This run uses the ASAP7 PDK with modified .lib files. The gates' delay, capacitance and power values were changed, so the results differ from those of the original ASAP7. The other PDK files (.lef, .gds, wire RC) are unchanged.

$ cat src/rtl/spmv_rowptr_builder.sv
// Builds the 17-entry CSR row-pointer vector from a non-decreasing stream of
// nonzero row indices; empty rows (including trailing ones) are back-filled.
module spmv_rowptr_builder (
  input  logic         i_clk,
  input  logic         i_rst,
  input  logic         i_start,
  input  logic         i_valid,
  input  logic [3:0]   i_row,
  input  logic         i_eom,
  output logic         o_ready,
  output logic [135:0] o_row_ptr,
  output logic [7:0]   o_nnz,
  output logic         o_valid,
  output logic         o_done,
  output logic         o_err
);

  typedef enum logic [2:0] {
    S_IDLE,
    S_ACCUM,
    S_FILL,
    S_TAIL,
    S_DONE
  } state_t;

  state_t      state_q, state_d;
  logic [7:0]  ptr_q [17];
  logic [7:0]  nnz_q, nnz_d;
  logic [4:0]  cur_row_q, cur_row_d;
  logic [4:0]  tgt_q, tgt_d;
  logic        eom_pend_q, eom_pend_d;
  logic        err_q, err_d;
  logic        done_q, done_d;
  logic        wr_en;
  logic        clr_ptr;
  logic        enter_fill;

  logic [4:0]  row_ext;
  logic [4:0]  cur_inc;
  logic        nnz_full;

  assign row_ext  = {1'b0, i_row};
  assign cur_inc  = cur_row_q + 5'd1;
  assign nnz_full = (nnz_q == 8'hFF);

  // Every pointer write lands at cur_row+1 and stores the pre-increment nnz.
  always_comb begin
    state_d    = state_q;
    nnz_d      = nnz_q;
    cur_row_d  = cur_row_q;
    tgt_d      = tgt_q;
    eom_pend_d = eom_pend_q;
    err_d      = err_q;
    done_d     = 1'b0;
    wr_en      = 1'b0;
    clr_ptr    = 1'b0;
    enter_fill = 1'b0;

    if (i_start) begin
      state_d    = S_ACCUM;
      nnz_d      = 8'd0;
      cur_row_d  = 5'd0;
      tgt_d      = 5'd0;
      eom_pend_d = 1'b0;
      err_d      = 1'b0;
      clr_ptr    = 1'b1;
    end else begin
      case (state_q)
        S_ACCUM: begin
          if (i_valid) begin
            if (row_ext < cur_row_q) begin
              err_d = 1'b1;
            end else if (row_ext == cur_row_q) begin
              if (nnz_full) err_d = 1'b1;
              else          nnz_d = nnz_q + 8'd1;
            end else begin
              wr_en     = 1'b1;
              cur_row_d = cur_inc;
              if (row_ext == cur_inc) begin
                if (nnz_full) err_d = 1'b1;
                else          nnz_d = nnz_q + 8'd1;
              end else begin
                // Larger gap: the element is counted at the end of FILL.
                tgt_d      = row_ext;
                eom_pend_d = i_eom;
                enter_fill = 1'b1;
                state_d    = S_FILL;
              end
            end
          end
          if (i_eom && !enter_fill) state_d = S_TAIL;
        end

        S_FILL: begin
          wr_en     = 1'b1;
          cur_row_d = cur_inc;
          if (cur_inc == tgt_q) begin
            if (nnz_full) err_d = 1'b1;
            else          nnz_d = nnz_q + 8'd1;
            state_d    = eom_pend_q ? S_TAIL : S_ACCUM;
            eom_pend_d = 1'b0;
          end
        end

        S_TAIL: begin
          if (cur_row_q < 5'd16) begin
            wr_en     = 1'b1;
            cur_row_d = cur_inc;
          end else begin
            state_d = S_DONE;
            done_d  = 1'b1;
          end
        end

        default: ;
      endcase
    end
  end

  always_ff @(posedge i_clk) begin
    if (i_rst) begin
      state_q    <= S_IDLE;
      nnz_q      <= 8'd0;
      cur_row_q  <= 5'd0;
      tgt_q      <= 5'd0;
      eom_pend_q <= 1'b0;
      err_q      <= 1'b0;
      done_q     <= 1'b0;
      for (int k = 0; k < 17; k++) ptr_q[k] <= 8'd0;
    end else begin
      state_q    <= state_d;
      nnz_q      <= nnz_d;
      cur_row_q  <= cur_row_d;
      tgt_q      <= tgt_d;
      eom_pend_q <= eom_pend_d;
      err_q      <= err_d;
      done_q     <= done_d;
      if (clr_ptr) begin
        for (int k = 0; k < 17; k++) ptr_q[k] <= 8'd0;
      end else if (wr_en) begin
        ptr_q[cur_inc] <= nnz_q;
      end
    end
  end

  generate
    for (genvar gi = 0; gi < 17; gi++) begin : g_pack
      assign o_row_ptr[8*gi +: 8] = ptr_q[gi];
    end
  endgenerate

  assign o_ready = (state_q == S_ACCUM);
  assign o_valid = (state_q == S_DONE);
  assign o_done  = done_q;
  assign o_err   = err_q;
  assign o_nnz   = nnz_q;

endmodule

$ cat config.mk
export PLATFORM = asap7
export DESIGN_NAME = spmv_rowptr_builder
export DESIGN_NICKNAME = d
export VERILOG_FILES = /design/src/rtl/spmv_rowptr_builder.sv
export SDC_FILE = /design/constraint.sdc
export NUM_CORES = 1
export LEC_CHECK = 0
export BUFFER_PORTS_ARGS = -buffer_cell BUFx3_ASAP7_75t_R
export CELL_PAD_IN_SITES_DETAIL_PLACEMENT = 1
export CELL_PAD_IN_SITES_GLOBAL_PLACEMENT = 2
export CORE_MARGIN = 1
export CORE_UTILIZATION = 35
export CORNER = TC
export CTS_BUF_LIST = BUFx8_ASAP7_75t_R BUFx16f_ASAP7_75t_R
export DETAILED_ROUTE_END_ITERATION = 7
export GPL_TIMING_DRIVEN = 0
export PLACE_DENSITY_LB_ADDON = 0.1
export SLEW_MARGIN = 5
export SYNTH_ARGS = -nofsm -noshare
export SYNTH_HDL_FRONTEND = slang
export SYNTH_SLANG_ARGS = --single-unit
export TC_NLDM_LIB_FILES = /design/modified/asap7sc7p5t_AO_RVT_TT_nldm_211120.lib /design/modified/asap7sc7p5t_INVBUF_RVT_TT_nldm_220122.lib /design/modified/asap7sc7p5t_OA_RVT_TT_nldm_211120.lib /design/modified/asap7sc7p5t_SIMPLE_RVT_TT_nldm_211120.lib /design/modified/asap7sc7p5t_SEQ_RVT_TT_nldm_220123.lib
$ cat constraint.sdc
# times in ps, capacitances in fF
create_clock -name i_clk -period 336 [get_ports i_clk]
set_input_delay 50.4 -clock i_clk [delete_from_list [all_inputs] [get_ports i_clk]]
set_output_delay 50.4 -clock i_clk [all_outputs]
set_load 1 [all_outputs]
$ cat asap7_excerpts/config.mk
# Some lines of asap7/config.mk
# The design's config.mk overrides what is set with ?=.
export DONT_USE_CELLS          = *x1p*_ASAP7* *xp*_ASAP7*
export DONT_USE_CELLS          += SDF* ICG*
export IO_PLACER_H             ?= M4
export IO_PLACER_V             ?= M5
export MIN_ROUTING_LAYER       ?= M2
export MIN_CLK_ROUTING_LAYER   ?= M4
export MAX_ROUTING_LAYER       ?= M7
$ cat asap7_excerpts/tech.lef
# Some lines of asap7/lef/asap7_tech_1x_201209.lef
LAYER M2
  TYPE ROUTING ;
  DIRECTION HORIZONTAL ;
  WIDTH 0.018 ;
  PITCH 0.045 0.036 ;
END M2
LAYER M3
  TYPE ROUTING ;
  DIRECTION VERTICAL ;
  PITCH 0.036 ;
  WIDTH 0.018 ;
END M3
LAYER M4
  TYPE ROUTING ;
  DIRECTION HORIZONTAL ;
  PITCH 0.048 ;
  WIDTH 0.024 ;
END M4
LAYER M5
  TYPE ROUTING ;
  DIRECTION VERTICAL ;
  PITCH 0.048 ;
  WIDTH 0.024 ;
END M5
LAYER M6
  TYPE ROUTING ;
  DIRECTION HORIZONTAL ;
  PITCH 0.064 ;
  WIDTH 0.032 ;
END M6
LAYER M7
  TYPE ROUTING ;
  DIRECTION VERTICAL ;
  PITCH 0.064 ;
  WIDTH 0.032 ;
  TYPE ROUTING ;
  DIRECTION VERTICAL ;
END M7
# Some lines of asap7/lef/asap7sc7p5t_28_R_1x_220121a.lef
SITE asap7sc7p5t
  CLASS CORE ;
  SIZE 0.054 BY 0.270 ;
END asap7sc7p5t
$ cat asap7_excerpts/setRC.tcl
# Some lines of asap7/setRC.tcl
# kohm/um and fF/um, for estimates until the routed wires are extracted.
set_layer_rc -layer M2 -resistance 4.62311E-02 -capacitance 1.84542E-01
set_layer_rc -layer M3 -resistance 3.63251E-02 -capacitance 1.53955E-01
set_layer_rc -layer M4 -resistance 2.03083E-02 -capacitance 1.89434E-01
set_layer_rc -layer M5 -resistance 1.93005E-02 -capacitance 1.71593E-01
set_layer_rc -layer M6 -resistance 1.18619E-02 -capacitance 1.76146E-01
set_layer_rc -layer M7 -resistance 1.25311E-02 -capacitance 1.47030E-01
set_wire_rc -signal -resistance 3.23151E-02 -capacitance 1.73323E-01
set_wire_rc -clock -resistance 5.13971E-02 -capacitance 1.44549E-01
$ cat asap7_excerpts/modified/cells.lib
/* modified .lib (not the original values) */
/* Excerpt of the modified library that the flow read. It holds, for a selection of cell families,
   the type with the most instances after synthesis (run 1). Some cells of the worst setup path
   after synthesis (run 1) are included. Some of that path's arcs have their delay table, with only
   the index points near the path's slews and loads. Where several tables fit an arc's edges, the
   slowest sets its delay; tables that set no delay on this path are left out. The other tables are
   samples, cut to their first index points. All files have the units and conditions of the first.
   Everything else is left out. */
/* /design/modified/asap7sc7p5t_AO_RVT_TT_nldm_211120.lib (modified) */
library (asap7sc7p5t_AO_RVT_TT_nldm_211120) {
  delay_model : table_lookup;
  capacitive_load_unit (1,ff);
  leakage_power_unit : "1pW";
  time_unit : "1ps";
  voltage_unit : "1V";
  nom_voltage : 0.7;
  lu_table_template (delay_template_7x7_x1) {
    variable_1 : input_net_transition;
    variable_2 : total_output_net_capacitance;
  }
  cell (AO21x1_ASAP7_75t_R) {
    area : 0.08748;
    leakage_power () {
      value : 87.3598;
    }
    pin (Y) {
      direction : output;
      function : "(A1 * A2) + (B)";
    }
    pin (A1) {
      direction : input;
      capacitance : 0.594947;
    }
    pin (A2) {
      direction : input;
      capacitance : 0.609921;
    }
    pin (B) {
      direction : input;
      capacitance : 0.610689;
    }
  }
  cell (AO221x1_ASAP7_75t_R) {
    area : 0.1458;
    pin (Y) {
      direction : output;
      function : "(A1 * A2) + (B1 * B2) + (C)";
      timing () {
        related_pin : "C";
        timing_sense : positive_unate;
        timing_type : combinational;
        when : "(A1 * !A2 * B1 * !B2)";
        cell_fall (delay_template_7x7_x1) {
          index_1 ("10, 20");
          index_2 ("0.72, 1.44");
          values ( \
            "25.9882, 29.0472", \
            "28.0769, 31.1499" \
          );
        }
      }
    }
    pin (A1) {
      direction : input;
      capacitance : 0.504944;
    }
    pin (A2) {
      direction : input;
      capacitance : 0.468238;
    }
    pin (B1) {
      direction : input;
      capacitance : 0.554085;
    }
    pin (B2) {
      direction : input;
      capacitance : 0.518901;
    }
    pin (C) {
      direction : input;
      capacitance : 0.515374;
    }
  }
}
/* /design/modified/asap7sc7p5t_INVBUF_RVT_TT_nldm_220122.lib (modified) */
library (asap7sc7p5t_INVBUF_RVT_TT_nldm_211120) {
  lu_table_template (delay_template_7x7_x1) {
    variable_1 : input_net_transition;
    variable_2 : total_output_net_capacitance;
  }
  cell (BUFx2_ASAP7_75t_R) {
    area : 0.0729;
    leakage_power () {
      value : 66.8487;
    }
    pin (Y) {
      direction : output;
      function : "A";
    }
    pin (A) {
      direction : input;
      capacitance : 0.806761;
    }
  }
  cell (BUFx6f_ASAP7_75t_R) {
    area : 0.1458;
    pin (Y) {
      direction : output;
      function : "A";
      timing () {
        related_pin : "A";
        timing_sense : positive_unate;
        timing_type : combinational;
        cell_fall (delay_template_7x7_x1) {
          index_1 ("20, 40, 80");
          index_2 ("2.88, 5.76, 11.52");
          values ( \
            "15.5201, 17.1396, 19.8901", \
            "19.9098, 21.6097, 24.4557", \
            "25.9723, 27.8227, 30.7875" \
          );
        }
      }
    }
    pin (A) {
      direction : input;
      capacitance : 1.81633;
    }
  }
  cell (INVx1_ASAP7_75t_R) {
    area : 0.04374;
    leakage_power () {
      value : 40.927;
    }
    pin (Y) {
      direction : output;
      function : "!A";
      timing () {
        related_pin : "A";
        timing_sense : negative_unate;
        timing_type : combinational;
        cell_rise (delay_template_7x7_x1) {
          index_1 ("5, 10");
          index_2 ("0.72, 1.44, 2.88");
          values ( \
            "4.62779, 6.59364, 10.4356", \
            "5.82857, 7.78265, 11.5996" \
          );
        }
      }
    }
    pin (A) {
      direction : input;
      capacitance : 0.731515;
    }
  }
}
/* /design/modified/asap7sc7p5t_OA_RVT_TT_nldm_211120.lib (modified) */
library (asap7sc7p5t_OA_RVT_TT_nldm_211120) {
  lu_table_template (delay_template_7x7_x1) {
    variable_1 : input_net_transition;
    variable_2 : total_output_net_capacitance;
  }
  cell (OA31x2_ASAP7_75t_R) {
    area : 0.2187;
    pin (Y) {
      direction : output;
      function : "(A1 * B1) + (A2 * B1) + (A3 * B1)";
      timing () {
        related_pin : "A3";
        timing_sense : positive_unate;
        timing_type : combinational;
        cell_fall (delay_template_7x7_x1) {
          index_1 ("10, 20");
          index_2 ("2.88, 5.76, 11.52");
          values ( \
            "20.7857, 25.0325, 32.4413", \
            "22.8506, 27.1001, 34.5138" \
          );
        }
      }
    }
    pin (A1) {
      direction : input;
      capacitance : 1.02284;
    }
    pin (A2) {
      direction : input;
      capacitance : 1.02813;
    }
    pin (A3) {
      direction : input;
      capacitance : 1.23382;
    }
    pin (B1) {
      direction : input;
      capacitance : 0.582088;
    }
  }
  cell (OAI21x1_ASAP7_75t_R) {
    area : 0.11664;
    leakage_power () {
      value : 68.6416;
    }
    pin (Y) {
      direction : output;
      function : "(!A1 * !A2) + (!B)";
    }
    pin (A1) {
      direction : input;
      capacitance : 1.29038;
    }
    pin (A2) {
      direction : input;
      capacitance : 1.1049;
    }
    pin (B) {
      direction : input;
      capacitance : 1.4508;
    }
  }
}
/* /design/modified/asap7sc7p5t_SIMPLE_RVT_TT_nldm_211120.lib (modified) */
library (asap7sc7p5t_SIMPLE_RVT_TT_nldm_211120) {
  lu_table_template (delay_template_7x7_x1) {
    variable_1 : input_net_transition;
    variable_2 : total_output_net_capacitance;
  }
  power_lut_template (power_template_7x7_x1) {
    variable_1 : input_transition_time;
    variable_2 : total_output_net_capacitance;
  }
  cell (AND3x1_ASAP7_75t_R) {
    area : 0.08748;
    leakage_power () {
      value : 69.5244;
    }
    pin (Y) {
      direction : output;
      function : "(A * B * C)";
      internal_power () {
        related_pin : "C";
        rise_power (power_template_7x7_x1) {
          index_1 ("5, 10, 20");
          index_2 ("0.72, 1.44");
          values ( \
            "0.0749968, 0.0782683", \
            "0.0725306, 0.0756522", \
            "0.0688948, 0.071727" \
          );
        }
      }
    }
    pin (A) {
      direction : input;
      capacitance : 0.619243;
    }
    pin (B) {
      direction : input;
      capacitance : 0.580666;
    }
    pin (C) {
      direction : input;
      capacitance : 0.579904;
    }
  }
  cell (AND3x2_ASAP7_75t_R) {
    area : 0.10206;
    pin (Y) {
      direction : output;
      function : "(A * B * C)";
      timing () {
        related_pin : "C";
        timing_sense : positive_unate;
        timing_type : combinational;
        cell_fall (delay_template_7x7_x1) {
          index_1 ("5, 10, 20");
          index_2 ("1.44, 2.88");
          values ( \
            "12.5708, 14.6761", \
            "13.837, 15.9394", \
            "16.493, 18.5881" \
          );
        }
      }
    }
    pin (A) {
      direction : input;
      capacitance : 0.619981;
    }
    pin (B) {
      direction : input;
      capacitance : 0.578345;
    }
    pin (C) {
      direction : input;
      capacitance : 0.61332;
    }
  }
  cell (MAJx2_ASAP7_75t_R) {
    area : 0.13122;
    leakage_power () {
      value : 112.085;
    }
    pin (Y) {
      direction : output;
      function : "(A * B) + (A * C) + (B * C)";
      timing () {
        related_pin : "A";
        timing_sense : positive_unate;
        timing_type : combinational;
        cell_rise (delay_template_7x7_x1) {
          index_1 ("5, 10");
          index_2 ("1.44, 2.88");
          values ( \
            "22.0246, 25.9328", \
            "23.5238, 27.4242" \
          );
        }
      }
    }
    pin (A) {
      direction : input;
      capacitance : 0.729094;
    }
    pin (B) {
      direction : input;
      capacitance : 1.37581;
    }
    pin (C) {
      direction : input;
      capacitance : 1.16999;
    }
  }
  cell (NAND2x1_ASAP7_75t_R) {
    area : 0.08748;
    leakage_power () {
      value : 50.1795;
    }
    pin (Y) {
      direction : output;
      function : "(!A) + (!B)";
      timing () {
        related_pin : "A";
        timing_sense : negative_unate;
        timing_type : combinational;
        cell_rise (delay_template_7x7_x1) {
          index_1 ("5, 10, 20");
          index_2 ("0.72, 1.44, 2.88");
          values ( \
            "7.57528, 9.73915, 13.9596", \
            "8.82752, 11.0624, 15.2688", \
            "11.498, 13.6908, 17.9493" \
          );
        }
      }
    }
    pin (A) {
      direction : input;
      capacitance : 1.21793;
    }
    pin (B) {
      direction : input;
      capacitance : 1.21811;
    }
  }
  cell (NOR2x1_ASAP7_75t_R) {
    area : 0.08748;
    leakage_power () {
      value : 41.852;
    }
    pin (Y) {
      direction : output;
      function : "(!A * !B)";
      timing () {
        related_pin : "A";
        timing_sense : negative_unate;
        timing_type : combinational;
        cell_rise (delay_template_7x7_x1) {
          index_1 ("5, 10, 20");
          index_2 ("0.72, 1.44");
          values ( \
            "5.98252, 7.79102", \
            "6.95173, 8.77451", \
            "8.49057, 10.5189" \
          );
        }
      }
      internal_power () {
        related_pin : "B";
        rise_power (power_template_7x7_x1) {
          index_1 ("5, 10");
          index_2 ("0.72, 1.44, 2.88");
          values ( \
            "0.175622, 0.179064, 0.181538", \
            "0.170054, 0.175351, 0.17682" \
          );
        }
      }
    }
    pin (A) {
      direction : input;
      capacitance : 1.15156;
    }
    pin (B) {
      direction : input;
      capacitance : 1.16976;
    }
  }
  cell (OR2x2_ASAP7_75t_R) {
    area : 0.08748;
    leakage_power () {
      value : 108.134;
    }
    pin (Y) {
      direction : output;
      function : "(A) + (B)";
    }
    pin (A) {
      direction : input;
      capacitance : 0.592859;
    }
    pin (B) {
      direction : input;
      capacitance : 0.609294;
    }
  }
  cell (OR4x1_ASAP7_75t_R) {
    area : 0.10206;
    pin (Y) {
      direction : output;
      function : "(A) + (B) + (C) + (D)";
      timing () {
        related_pin : "D";
        timing_sense : positive_unate;
        timing_type : combinational;
        cell_fall (delay_template_7x7_x1) {
          index_1 ("20, 40");
          index_2 ("0.72, 1.44");
          values ( \
            "40.7355, 44.9369", \
            "44.25, 48.4393" \
          );
        }
      }
    }
    pin (A) {
      direction : input;
      capacitance : 0.697525;
    }
    pin (B) {
      direction : input;
      capacitance : 0.64567;
    }
    pin (C) {
      direction : input;
      capacitance : 0.640899;
    }
    pin (D) {
      direction : input;
      capacitance : 0.663661;
    }
  }
  cell (XNOR2x1_ASAP7_75t_R) {
    area : 0.17496;
    pin (Y) {
      direction : output;
      function : "(A * B) + (!A * !B)";
      timing () {
        related_pin : "B";
        timing_sense : positive_unate;
        timing_type : combinational;
        when : "A";
        cell_fall (delay_template_7x7_x1) {
          index_1 ("20, 40");
          index_2 ("1.44, 2.88");
          values ( \
            "19.5941, 23.0626", \
            "24.1528, 27.6925" \
          );
        }
      }
    }
    pin (A) {
      direction : input;
      capacitance : 1.53476;
    }
    pin (B) {
      direction : input;
      capacitance : 1.53151;
    }
  }
  cell (XNOR2x2_ASAP7_75t_R) {
    area : 0.16038;
    leakage_power () {
      value : 127.73;
    }
    pin (Y) {
      direction : output;
      function : "(A * B) + (!A * !B)";
    }
    pin (A) {
      direction : input;
      capacitance : 0.982382;
    }
    pin (B) {
      direction : input;
      capacitance : 0.949751;
    }
  }
}
/* /design/modified/asap7sc7p5t_SEQ_RVT_TT_nldm_220123.lib (modified) */
library (asap7sc7p5t_SEQ_RVT_TT_nldm_220123) {
  lu_table_template (delay_template_7x7) {
    variable_1 : input_net_transition;
    variable_2 : total_output_net_capacitance;
  }
  power_lut_template (passive_power_template_7x1) {
    variable_1 : input_transition_time;
  }
  cell (DFFHQNx1_ASAP7_75t_R) {
    area : 0.2916;
    leakage_power () {
      value : 117.166;
    }
    pin (QN) {
      direction : output;
      function : "IQN";
      timing () {
        related_pin : "CLK";
        timing_sense : non_unate;
        timing_type : rising_edge;
        cell_fall (delay_template_7x7) {
          index_1 ("5, 10");
          index_2 ("2.88, 5.76, 11.52");
          values ( \
            "33.5986, 40.6816, 52.4416", \
            "34.5894, 41.6726, 53.4297" \
          );
        }
      }
    }
    pin (CLK) {
      direction : input;
      capacitance : 0.555441;
      internal_power () {
        when : "(!D * !QN)";
        fall_power (passive_power_template_7x1) {
          index_1 ("5, 10, 20");
          values ( \
            "0.487761, 0.484844, 0.47983" \
          );
        }
      }
    }
    pin (D) {
      direction : input;
      capacitance : 0.653822;
    }
    ff (IQN,IQNN) {
      clocked_on : "CLK";
      next_state : "!D";
    }
  }
}
Results with the modified .lib:
Word level (Yosys, flattened, before mapping)

Memory sizes are Yosys's and may differ from the RTL's.
Cells that the tools add are included.

$add $sub $neg: 2
Bitwise gates (word level): 21
$lt $le $gt $ge: 2
Equal/unequal tests: 27
Multiplexer cells: 78
Reduce and logical (&&, ||, !) cells: 15

Operator list:

| kind                                                                     | number |
|---|---|
| 8-bit two-way mux                                                        | 24 |
| 1-bit two-way mux                                                        | 35 |
| 5-bit two-way mux                                                        | 5 |
| 3-bit two-way mux                                                        | 7 |
| 1-bit OR                                                                 | 17 |
| 4-bit by 3-bit inequality test with 1-bit output (second input constant) | 4 |
| 8-bit one-hot mux with 2 select lines                                    | 1 |
| 5-bit one-hot mux with 3 select lines                                    | 1 |
| 5-bit AND reduction                                                      | 3 |
| 2-bit inequality test (second input constant)                            | 7 |
| 7-bit AND reduction                                                      | 2 |
| 3-bit by 2-bit inequality test with 1-bit output (second input constant) | 4 |
| 4-bit by 5-bit == test with 1-bit output                                 | 2 |
| 3-bit one-hot mux with 3 select lines                                    | 1 |
| 8-bit by 1-bit adder with 8-bit output (second input constant)           | 1 |
| 8-bit == test (second input constant)                                    | 1 |
| 8-bit OR reduction                                                       | 1 |
| 3-bit by 2-bit == test with 1-bit output (second input constant)         | 2 |
| 3-bit inequality test (second input constant)                            | 2 |
| 6-bit AND reduction                                                      | 1 |
| 5-bit by 1-bit adder with 5-bit output (second input constant)           | 1 |
| 5-bit by 4-bit == test with 1-bit output                                 | 1 |
| 4-bit by 5-bit less-than comparator with 1-bit output                    | 1 |
| 5-bit less-than comparator (second input constant)                       | 1 |
| other kinds (16)                                                         | 20 |

Memory bits (writable): 136
Output and inout port bits: 148
Input port bits: 9
Bits in registers: 23
Memories kept: 1

Memory list:

| memory | depth | width | read ports | clocked after memory_dff | write ports | line | source |
|---|---|---|---|---|---|---|---|
| ptr_q  | 17    | 8     | 17         | 0                        | 17          | 27   | `logic [7:0] ptr_q [17];` |

Longest topological paths before layout

Gate-level depths: netlist (run 1).

Depth after elaboration: 13
Gate-level depth with buffers: 10
Depth with buffers taken out: 8

Worst setup path after synthesis (run 1)

OpenSTA, ideal clock, no wires.

Path type: reg-to-reg
Start: register cur_row_q[1]
End: register nnz_q[6], in the netlist o_nnz[6]
Stages on the path, launching flop included: 9
Path buffers: 1
Clock period less this slack: 289.8 ps
Library setup time: 2.7 ps
Arrival time: 287.2 ps
Setup slack: 46.2 ps
Data required time: 333.3 ps
Cell sequence: DFFHQNx1 -> BUFx6f -> OR4x2 -> XNOR2x1 -> AO221x1 -> OA31x2 -> OR3x2 -> OR4x1 -> AND3x2

Cells in the longest elaborated chain, start to end: 5
Elaborated cells on any way between the ends: 13
Those cells by class: 1 x add/sub; 1 x order compare; 6 x eq/ne; 4 x mux; 1 x reduce/logical

Ends and longest elaborated chain:

| what                                                                                           | line | source |
|---|---|---|
| start: declaration                                                                             | 29   | `logic [4:0] cur_row_q, cur_row_d;` |
| start signal: assignment                                                                       | 133  | `cur_row_q <= cur_row_d;` |
| parallel branches: the longest is 5 deep, another holds 5-bit by 1-bit adder with 5-bit output | n/a  |  |
| end signal: assignment                                                                         | 132  | `nnz_q <= nnz_d;` |
| end: declaration                                                                               | 28   | `logic [7:0] nnz_q, nnz_d;` |

Several ways; the timed one is not identified. The select of a mux whose other input is x is not followed.
A chain may end at the register's enable or synchronous reset.

Use of the excerpt's cells after synthesis (run 1)

Instances and area:

| library cell                  | number | area of all instances (um^2) |
|---|---|---|
| INVx1                         | 162    | 7.086 |
| DFFHQNx1                      | 159    | 46.364 |
| AND3x1                        | 103    | 9.010 |
| NOR2x1                        | 88     | 7.698 |
| OR2x2                         | 85     | 7.436 |
| BUFx2                         | 48     | 3.499 |
| OAI21x1                       | 37     | 4.316 |
| AO21x1                        | 24     | 2.100 |
| NAND2x1                       | 21     | 1.837 |
| OR4x1                         | 12     | 1.225 |
| XNOR2x2                       | 7      | 1.123 |
| AO221x1                       | 2      | 0.292 |
| OA31x2                        | 1      | 0.219 |
| XNOR2x1                       | 1      | 0.175 |
| BUFx6f                        | 1      | 0.146 |
| MAJx2                         | 1      | 0.131 |
| AND3x2                        | 1      | 0.102 |
| types not in the excerpt (21) | 149    | 15.776 |
| total                         | 902    | 108.534 |

Worst setup path after synthesis (run 1), arc by arc

OpenSTA, ideal clock, no wires.

Path type: reg-to-reg
Clock arrival at the launching flip-flop: 0.0 ps

Arcs:

| library cell | pins      | edges        | input slew (ps) | output load (fF) | arc delay (ps) | arrival at the output (ps) |
|---|---|---|---|---|---|---|
| DFFHQNx1     | CLK -> QN | rise -> fall | 0.0             | 3.34             | 33.7           | 33.7 |
| BUFx6f       | A -> Y    | fall -> fall | 21.6            | 8.10             | 18.6           | 52.4 |
| OR4x2        | B -> Y    | fall -> fall | 10.3            | 4.62             | 55.0           | 107.4 |
| XNOR2x1      | B -> Y    | fall -> fall | 29.5            | 2.55             | 24.5           | 131.9 |
| AO221x1      | C -> Y    | fall -> fall | 18.4            | 1.23             | 29.9           | 161.8 |
| OA31x2       | A3 -> Y   | fall -> fall | 13.3            | 3.06             | 21.7           | 183.5 |
| OR3x2        | C -> Y    | fall -> fall | 13.8            | 5.44             | 48.4           | 231.9 |
| OR4x1        | D -> Y    | fall -> fall | 29.0            | 0.60             | 41.6           | 273.5 |
| AND3x2       | C -> Y    | fall -> fall | 13.6            | 0.65             | 13.7           | 287.2 |

Arrival time: 287.2 ps
Data required time: 333.3 ps
Setup slack: 46.2 ps

Results with the modified .lib:
==> results of run 1 <==
[worst min-delay path, stage by stage]
cell and delay, ps:
BUFx3_ASAP7_75t_R 12, INVx1_ASAP7_75t_R 7, AOI221x1_ASAP7_75t_R 11
[Yosys cell counts (3+ instances only)]
master | count | area (um2)
AND2x2_ASAP7_75t_R | 12 | 1.05
AND3x1_ASAP7_75t_R | 103 | 9.01
AND4x1_ASAP7_75t_R | 5 | 0.510
AO21x1_ASAP7_75t_R | 24 | 2.10
AOI221x1_ASAP7_75t_R | 3 | 0.612
BUFx2_ASAP7_75t_R | 48 | 3.50
BUFx3_ASAP7_75t_R | 6 | 0.525
BUFx4f_ASAP7_75t_R | 3 | 0.350
DFFHQNx1_ASAP7_75t_R | 159 | 46.4
INVx1_ASAP7_75t_R | 162 | 7.09
NAND2x1_ASAP7_75t_R | 21 | 1.84
NOR2x1_ASAP7_75t_R | 88 | 7.70
NOR3x1_ASAP7_75t_R | 4 | 0.642
OA211x2_ASAP7_75t_R | 23 | 2.68
OA21x2_ASAP7_75t_R | 8 | 0.816
OAI21x1_ASAP7_75t_R | 37 | 4.32
OR2x2_ASAP7_75t_R | 85 | 7.44
OR3x1_ASAP7_75t_R | 64 | 5.60
OR4x1_ASAP7_75t_R | 12 | 1.22
OR5x1_ASAP7_75t_R | 3 | 0.350
XNOR2x2_ASAP7_75t_R | 7 | 1.12
XOR2x2_ASAP7_75t_R | 4 | 0.642
[registers in the layout (all words and copies together), names as in the netlist]
register,cells
o_nnz,8
tgt_q,4
ptr_q,136
cur_row_q,5
o_err,1
eom_pend_q,1
state_q,3
o_done,1
[timing repair]
item	CTS	global route
setup endpoints to repair	0	0
hold buffers	1	0
setup buffers	0	0
endpoints found under the hold margin	1	0
[cell families after synthesis]
logic type | share of synthesized area
compound gates | 0.114
flops | 0.427
xor+xnor | 0.0179
buf+inv | 0.107
fa+ha+maj | 0.00121
simple gates | 0.332
[final cells by class]
cell class,count,area share
buffer,58,0.0338
clock buffer,17,0.0396
clock inverter,14,0.0192
inverter,162,0.0529
multi-input combinational,523,0.378
sequential,159,0.346
tap,128,0.0279
timing repair buffer,157,0.102
[per-stage QoR]
| stage | total power [W] | hold WS, ps | util | std cells | setup WS [ps] |
|---|---|---|---|---|---|
| after detailed placement | 0.000557 | 43.2 | 0.415 | 1186 | 3.78 |
| final | 0.00120 | 6.18 | 0.441 | 1218 | 15.1 |
| after CTS | 0.00121 | 6.00 | 0.441 | 1218 | 15.2 |
| after global placement | 0.000557 | 42.8 | 0.415 | 1186 | 3.07 |
| after floorplan | 0.000544 | 42.8 | - | 902 | 46.2 |
| after global routing | 0.00123 | 4.56 | 0.441 | 1218 | 2.52 |
[per-layer routing]
metal / track usage / vias to the layer above / share of wire
M1: - / 3222 / -
M2: 0.207 / 4366 / 0.45
M3: 0.166 / 348 / 0.46
M4: 0.0272 / 97 / 0.069
M5: 0.0186 / 0 / 0.024
M6: 0 / 0 / 0
M7: 0 / - / 0
[power groups by stage]
| stage | sequential (W) | clock (W) | combinational [W] |
|---|---|---|---|
| 3_5_place_dp | 0.000498 | 0 | 0.0000594 |
| 6_report | 0.000486 | 0.000651 | 0.0000592 |
| 5_1_grt | 0.000484 | 0.000679 | 0.0000625 |
| 2_1_floorplan | 0.000498 | 0 | 0.0000460 |
| 3_3_place_gp | 0.000498 | 0 | 0.0000595 |
| 4_1_cts | 0.000486 | 0.000660 | 0.0000597 |
[final timing paths]
kind                                                   end  slack [ps]  cells after the start
worst min-delay path               state_q[0]$_SDFFE_PP0P_           6                      3
worst min register to register          o_err$_SDFFE_PP0P_          43                      2
worst max register to register  ptr_q[15][6]$_SDFFCE_PN0P_          15                      9
worst max-delay path            ptr_q[15][6]$_SDFFCE_PN0P_          15                      9
==> flow_summary.rst, run 1 <==
.. list-table::
   :header-rows: 1

   * - Metric
     - Value
   * - Result of the run
     - complete, no violations
   * - Vias in the first global route
     - 7493
   * - Count of synthesis-stage warnings from yosys
     - 1
   * - Estimated wirelength of the detail-placed design
     - 2.02 mm
   * - DR iter-0 viols
     - 119
   * - Most used cells in the layout excluding fill and tap cells
     - INVx1_ASAP7_75t_R, BUFx3_ASAP7_75t_R, DFFHQNx1_ASAP7_75t_R
   * - Proportion of synthesized chip area in sequential cells
     - 0.427
   * - Final critical path time including I/O delays and setup
     - 321 ps
   * - Antenna diode count
     - 0
   * - Routed length on M2
     - 1.22 mm
   * - Most common cell after layout, fill and taps aside
     - INVx1_ASAP7_75t_R
   * - Global routing usage summed across all routing layers
     - 0.0861
   * - Worst slew pin tran
     - 70.8 ps
   * - Most instantiated flip-flop cell in the synthesis netlist
     - DFFHQNx1_ASAP7_75t_R
   * - Number of iterations in the first detailed-routing pass
     - 4
   * - Count of final max-slew check failures
     - 0
   * - Routed M3 length
     - 1.26 mm
   * - Buf/Inv on CP
     - 2
   * - Max Root-Sink Buffers
     - 2
   * - Clock Root Buffer
     - BUFx8_ASAP7_75t_R
   * - Largest net degree at the start of global routing
     - 17
   * - Sequential standard cell area
     - 46.4 um2
   * - Peak clock frequency supported by timing
     - 3.12 GHz
   * - CTS tree
     - done
   * - TritonCTS sink count
     - 159
   * - # Max-Cap Violations
     - 0
   * - Netlist cell types
     - 38
   * - Worst path slowest cell
     - OR3x1_ASAP7_75t_R
   * - Class of the most critical hold timing path
     - input pin to flop
   * - Per-cell via count in the routed design
     - 6.60
   * - FF+latch count, synth
     - 159
   * - Critical path start-end classification
     - flop to flop
   * - Std cell rows
     - 64
   * - Source of the critical timing path
     - cur_row_q[2]$_SDFFE_PP0P_
   * - Number of top-level pins
     - 157
   * - Post-detailed-route wirelength per cell
     - 2.25 um
   * - Required @ worst endpoint
     - 397 ps
   * - Core Box Area
     - 303 um2
   * - Design internal power
     - 0.000812 W
   * - ANT nets after route
     - 0
   * - Post-synthesis cell count
     - 902
   * - Area enclosed by the die boundary
     - 385 um2
   * - Die width
     - 19.6 um
   * - Share of flip-flops with an asynchronous set or reset
     - 0
   * - Clock power share
     - 0.544
   * - Setup violators final
     - 0
   * - Clock input transition at the sequential cells of the worst setup and hold paths
     - 13 ps
   * - Largest fanout of any net on the critical path
     - 10
   * - Average footprint of a synthesized cell
     - 0.120 um2
   * - Maximum level of the CTS H-tree
     - 4
   * - Critical path data arrival time
     - 382 ps
   * - Total detailed-routing wirelength
     - 2.74 mm
   * - Post-synthesis net count
     - 911
   * - Crit path top cell by count
     - BUFx3_ASAP7_75t_R
   * - Hold path startpoint
     - i_start
   * - Fraction of power consumed by combinational cells
     - 0.050
   * - Slowest stage delay, CP
     - 51 ps
   * - Count of fill cells added during filler insertion
     - 1988
   * - Cell area after placement
     - 126 um2
   * - Startpoint type of the worst setup path
     - flop
   * - Maximum clock skew at final layout
     - 7.46 ps
   * - Footprint of the multi-input gates
     - 50.6 um2
   * - Peak ir drop on the vdd network
     - 6.57 mV
   * - Unrepaired setup endpoints after global routing
     - no
   * - Die height
     - 19.6 um
   * - Number of buffer cells added on primary ports
     - 156
   * - Sum of overflow across all layers after global routing
     - 0
   * - CP top delay family
     - simple AND/OR/NAND/NOR gates
   * - Via count
     - 8033
   * - Static Leak
     - 82.6 nW
   * - Routability cong.
     - 0.554
   * - Number of nets in the layout
     - 1087
   * - Fin crit share
     - 0.955
   * - Cells resized by post-CTS repair
     - 0
   * - Switching part of the total power
     - 0.321
   * - Area growth syn-to-layout
     - 23.3%
   * - Switching power of the nets
     - 0.000384 W
   * - Origin of the critical flop-to-flop path
     - cur_row_q[2]$_SDFFE_PP0P_
   * - Pwr Density
     - 8930 nW/um2
   * - Relative max-transition margin
     - 0.779
   * - Share of layout cells above drive strength 1
     - 0.359
   * - Clock buffer count from CTS
     - 17
   * - Chain of cells forming the critical path
     - XOR2x2, AO32x1, OA21x2, AOI22x1, BUFx3, OR3x1, BUFx3, AND3x1, OR2x2
   * - Initial cell density of the core
     - 0.358
   * - Global-route wire length before repair
     - 4.11 mm
   * - Detailed-route DRC error count
     - 0
   * - Total standard cell area after synthesis
     - 109 um2
   * - Clock latency at the later pin of the worst-skew pair
     - 68 ps
   * - Final std cell area, no fill
     - 134 um2
   * - Critical Path End Type
     - flop
   * - Reg power frac
     - 0.406
   * - Count of endpoints failing hold in the final timing report
     - 0
   * - Total M4 wirelength after detailed routing
     - 189 um
   * - Aggregate negative setup slack
     - 0 ps
Note: power is estimated with default switching activity, not from simulation.
==> run 2, diff against run 1 <==
--- a/config.mk
+++ b/config.mk
@@ -6,10 +6,10 @@
 export NUM_CORES = 1
 export LEC_CHECK = 0
 export BUFFER_PORTS_ARGS = -buffer_cell BUFx3_ASAP7_75t_R
-export CELL_PAD_IN_SITES_DETAIL_PLACEMENT = 1
-export CELL_PAD_IN_SITES_GLOBAL_PLACEMENT = 2
+export CELL_PAD_IN_SITES_DETAIL_PLACEMENT = 0
+export CELL_PAD_IN_SITES_GLOBAL_PLACEMENT = 1
 export CORE_MARGIN = 1
-export CORE_UTILIZATION = 35
+export CORE_UTILIZATION = 43
 export CORNER = TC
 export CTS_BUF_LIST = BUFx8_ASAP7_75t_R BUFx16f_ASAP7_75t_R
 export DETAILED_ROUTE_END_ITERATION = 7
Results with the modified .lib:
==> run 2 against run 1 <==
  * Worst setup slack lost 3.0 ps
  * Global-route usage grew 0.78 points
  * Die area shrank 17%
  * Final area shrank 0.29%
  * Highest routed layer unchanged
  * Worst hold slack gained 1.1 ps
  * Via count shrank 1.2%
  * First-iteration DRC count shrank 11%
  * Final cell count shrank 0.90%
  * Routed wire length shrank 8.8%
  * Clock skew shrank 0.59 ps
  * Critical path depth is the same
==> flow_summary.rst, run 2 (synthesis gave the netlist of run 1 again) <==
.. list-table::
   :header-rows: 1

   * - Metric
     - Value
   * - Result of the run
     - complete, no violations
   * - Detailed-route DRC error count
     - 0
   * - Unrepaired setup endpoints after global routing
     - no
   * - Number of cells on the worst hold path
     - 3
   * - Via count
     - 7939
   * - Cell count after placement
     - 1174
   * - M4 routing resource usage after global routing
     - 0.0303
   * - Vias in the first global route
     - 7154
   * - Total detailed-routing wirelength
     - 2.50 mm
   * - Count of fill cells added during filler insertion
     - 1372
   * - Post-detailed-route wirelength per cell
     - 2.07 um
   * - Initial cell density of the core
     - 0.438
   * - Max FFs per register
     - 136
   * - Pwr Density
     - 9000 nW/um2
   * - R2r endpoint
     - ptr_q[15][6]$_SDFFCE_PN0P_
   * - Global-route wire length before repair
     - 3.81 mm
   * - Clock input transition at the sequential cells of the worst setup and hold paths
     - 12 ps
   * - Footprint of the multi-input gates
     - 50.6 um2
   * - Number of nets in the layout
     - 1087
   * - Area growth syn-to-layout
     - 23.0%
   * - Routability cong.
     - 0.558
   * - Hold path startpoint
     - i_start
   * - Die width
     - 17.9 um
   * - Clock buffer count from CTS
     - 17
   * - Largest net degree at the start of global routing
     - 17
   * - Core Box Area
     - 248 um2
   * - Most crowded layer after global routing
     - M2
   * - Per-cell via count in the routed design
     - 6.58
   * - Clock latency at the later pin of the worst-skew pair
     - 67 ps
   * - Critical path data arrival time
     - 380 ps
   * - Class of the most critical hold timing path
     - input pin to flop
   * - Most used cells in the layout excluding fill and tap cells
     - INVx1_ASAP7_75t_R, BUFx3_ASAP7_75t_R, DFFHQNx1_ASAP7_75t_R
   * - DR iter-0 viols
     - 106
   * - Cells resized by post-CTS repair
     - 0
   * - Die height
     - 17.9 um
   * - Register bank with the most flops
     - ptr_q
   * - Number of buffers added for setup after CTS
     - 0
   * - Relative max-transition margin
     - 0.787
   * - Worst hold endpoint
     - state_q[0]$_SDFFE_PP0P_
   * - Critical path start-end classification
     - flop to flop
   * - Register-to-register setup slack
     - 12 ps
   * - CTS tree
     - done
   * - Source of the critical timing path
     - cur_row_q[2]$_SDFFE_PP0P_
   * - TritonCTS sink count
     - 159
   * - Std cell rows
     - 58
   * - Count of final max-slew check failures
     - 0
   * - Number of iterations in the first detailed-routing pass
     - 4
   * - Static Leak
     - 82.6 nW
   * - Layout Utilization
     - 0.539
   * - Largest fanout of any net on the critical path
     - 10
   * - Sum of overflow across all layers after global routing
     - 0
   * - Area enclosed by the die boundary
     - 320 um2
   * - Antenna diode count
     - 0
   * - Quantity of hold-fixing buffers added after cts
     - 1
   * - Global routing usage summed across all routing layers
     - 0.0938
   * - Startpoint type of the worst setup path
     - flop
   * - Origin of the critical flop-to-flop path
     - cur_row_q[2]$_SDFFE_PP0P_
   * - Count of endpoints failing hold in the final timing report
     - 0
   * - Clock Root Buffer
     - BUFx8_ASAP7_75t_R
   * - Fin crit share
     - 0.964
   * - Estimated wirelength of the detail-placed design
     - 1.84 mm
   * - Critical Path End Type
     - flop
   * - Number of buffer cells added on primary ports
     - 156
   * - Peak ir drop on the vdd network
     - 6.13 mV
   * - Aggregate negative setup slack
     - 0 ps
   * - Setup violators final
     - 0
   * - Share of layout cells above drive strength 1
     - 0.359
   * - Peak clock frequency supported by timing
     - 3.09 GHz
   * - Required @ worst endpoint
     - 392 ps
   * - Maximum level of the CTS H-tree
     - 4
   * - Worst slew pin tran
     - 68.2 ps
   * - Most common cell after layout, fill and taps aside
     - INVx1_ASAP7_75t_R
   * - ANT nets after route
     - 0
   * - Final critical path time including I/O delays and setup
     - 324 ps
   * - Final instance count without filler cells
     - 1207
   * - M2 layer usage reported by global route
     - 0.226
   * - Max Root-Sink Buffers
     - 2
   * - Tightest hold margin
     - 7.24 ps
   * - Maximum clock skew at final layout
     - 6.86 ps
   * - Sequential standard cell area
     - 46.4 um2
   * - M3 Track Usage GR
     - 0.182
   * - # Max-Cap Violations
     - 0
   * - Length in cells of the worst reg-to-reg path
     - 9
   * - Number of top-level pins
     - 157
-- run 2: critical path, cell delays in order (launching register included) --
cell and delay [ps]:
DFFHQNx1_ASAP7_75t_R 46, XOR2x2_ASAP7_75t_R 39, AND4x1_ASAP7_75t_R 28, AOI211x1_ASAP7_75t_R 19, AOI22x1_ASAP7_75t_R 32, BUFx3_ASAP7_75t_R 28
OR3x1_ASAP7_75t_R 42, BUFx3_ASAP7_75t_R 33, AND3x1_ASAP7_75t_R 20, OR2x2_ASAP7_75t_R 18
-- run 2: metal layers --
layer | share of wire | wire length, um
M2 | 0.43 | 1080
M6 | 0 | 0
M5 | 0.023 | 57
M3 | 0.47 | 1170
M4 | 0.080 | 200
M7 | 0 | 0
-- run 2: layout make-up --
class | count | area share
multi-input combinational | 523 | 0.379
timing repair buffer | 157 | 0.103
buffer | 58 | 0.0339
clock buffer | 18 | 0.0411
clock inverter | 14 | 0.0176
sequential | 159 | 0.347
inverter | 162 | 0.0531
tap | 116 | 0.0253
-- run 2: report_power, final --
| part | switching [W] | leakage (nW) | internal [W] |
|---|---|---|---|
| sequential | 0.00000254 | 17.7 | 0.000483 |
| combinational | 0.0000397 | 59.1 | 0.0000188 |
| clock | 0.000341 | 5.77 | 0.000317 |
-- run 2: metrics by stage --
step / power [W] / worst slack [ps] / area [um2]
after floorplan: 0.000544 / 46.2 / 109
after CTS: 0.00121 / 16.7 / 133
after detailed placement: 0.000556 / 8.58 / 126
after global routing: 0.00123 / 5.09 / 133
after global placement: 0.000556 / 6.59 / 126
final: 0.00120 / 12.1 / 133
-- run 2: how the worst max path moves through the flow --
stage,to,slack [ps]
3_5_place_dp,ptr_q[15][6]$_SDFFCE_PN0P_,9
5_1_grt,ptr_q[15][6]$_SDFFCE_PN0P_,5
2_1_floorplan,o_nnz[6]$_SDFFE_PP0P_,46
6_report,ptr_q[15][6]$_SDFFCE_PN0P_,12
3_3_place_gp,ptr_q[15][6]$_SDFFCE_PN0P_,7
4_1_cts,ptr_q[15][6]$_SDFFCE_PN0P_,17
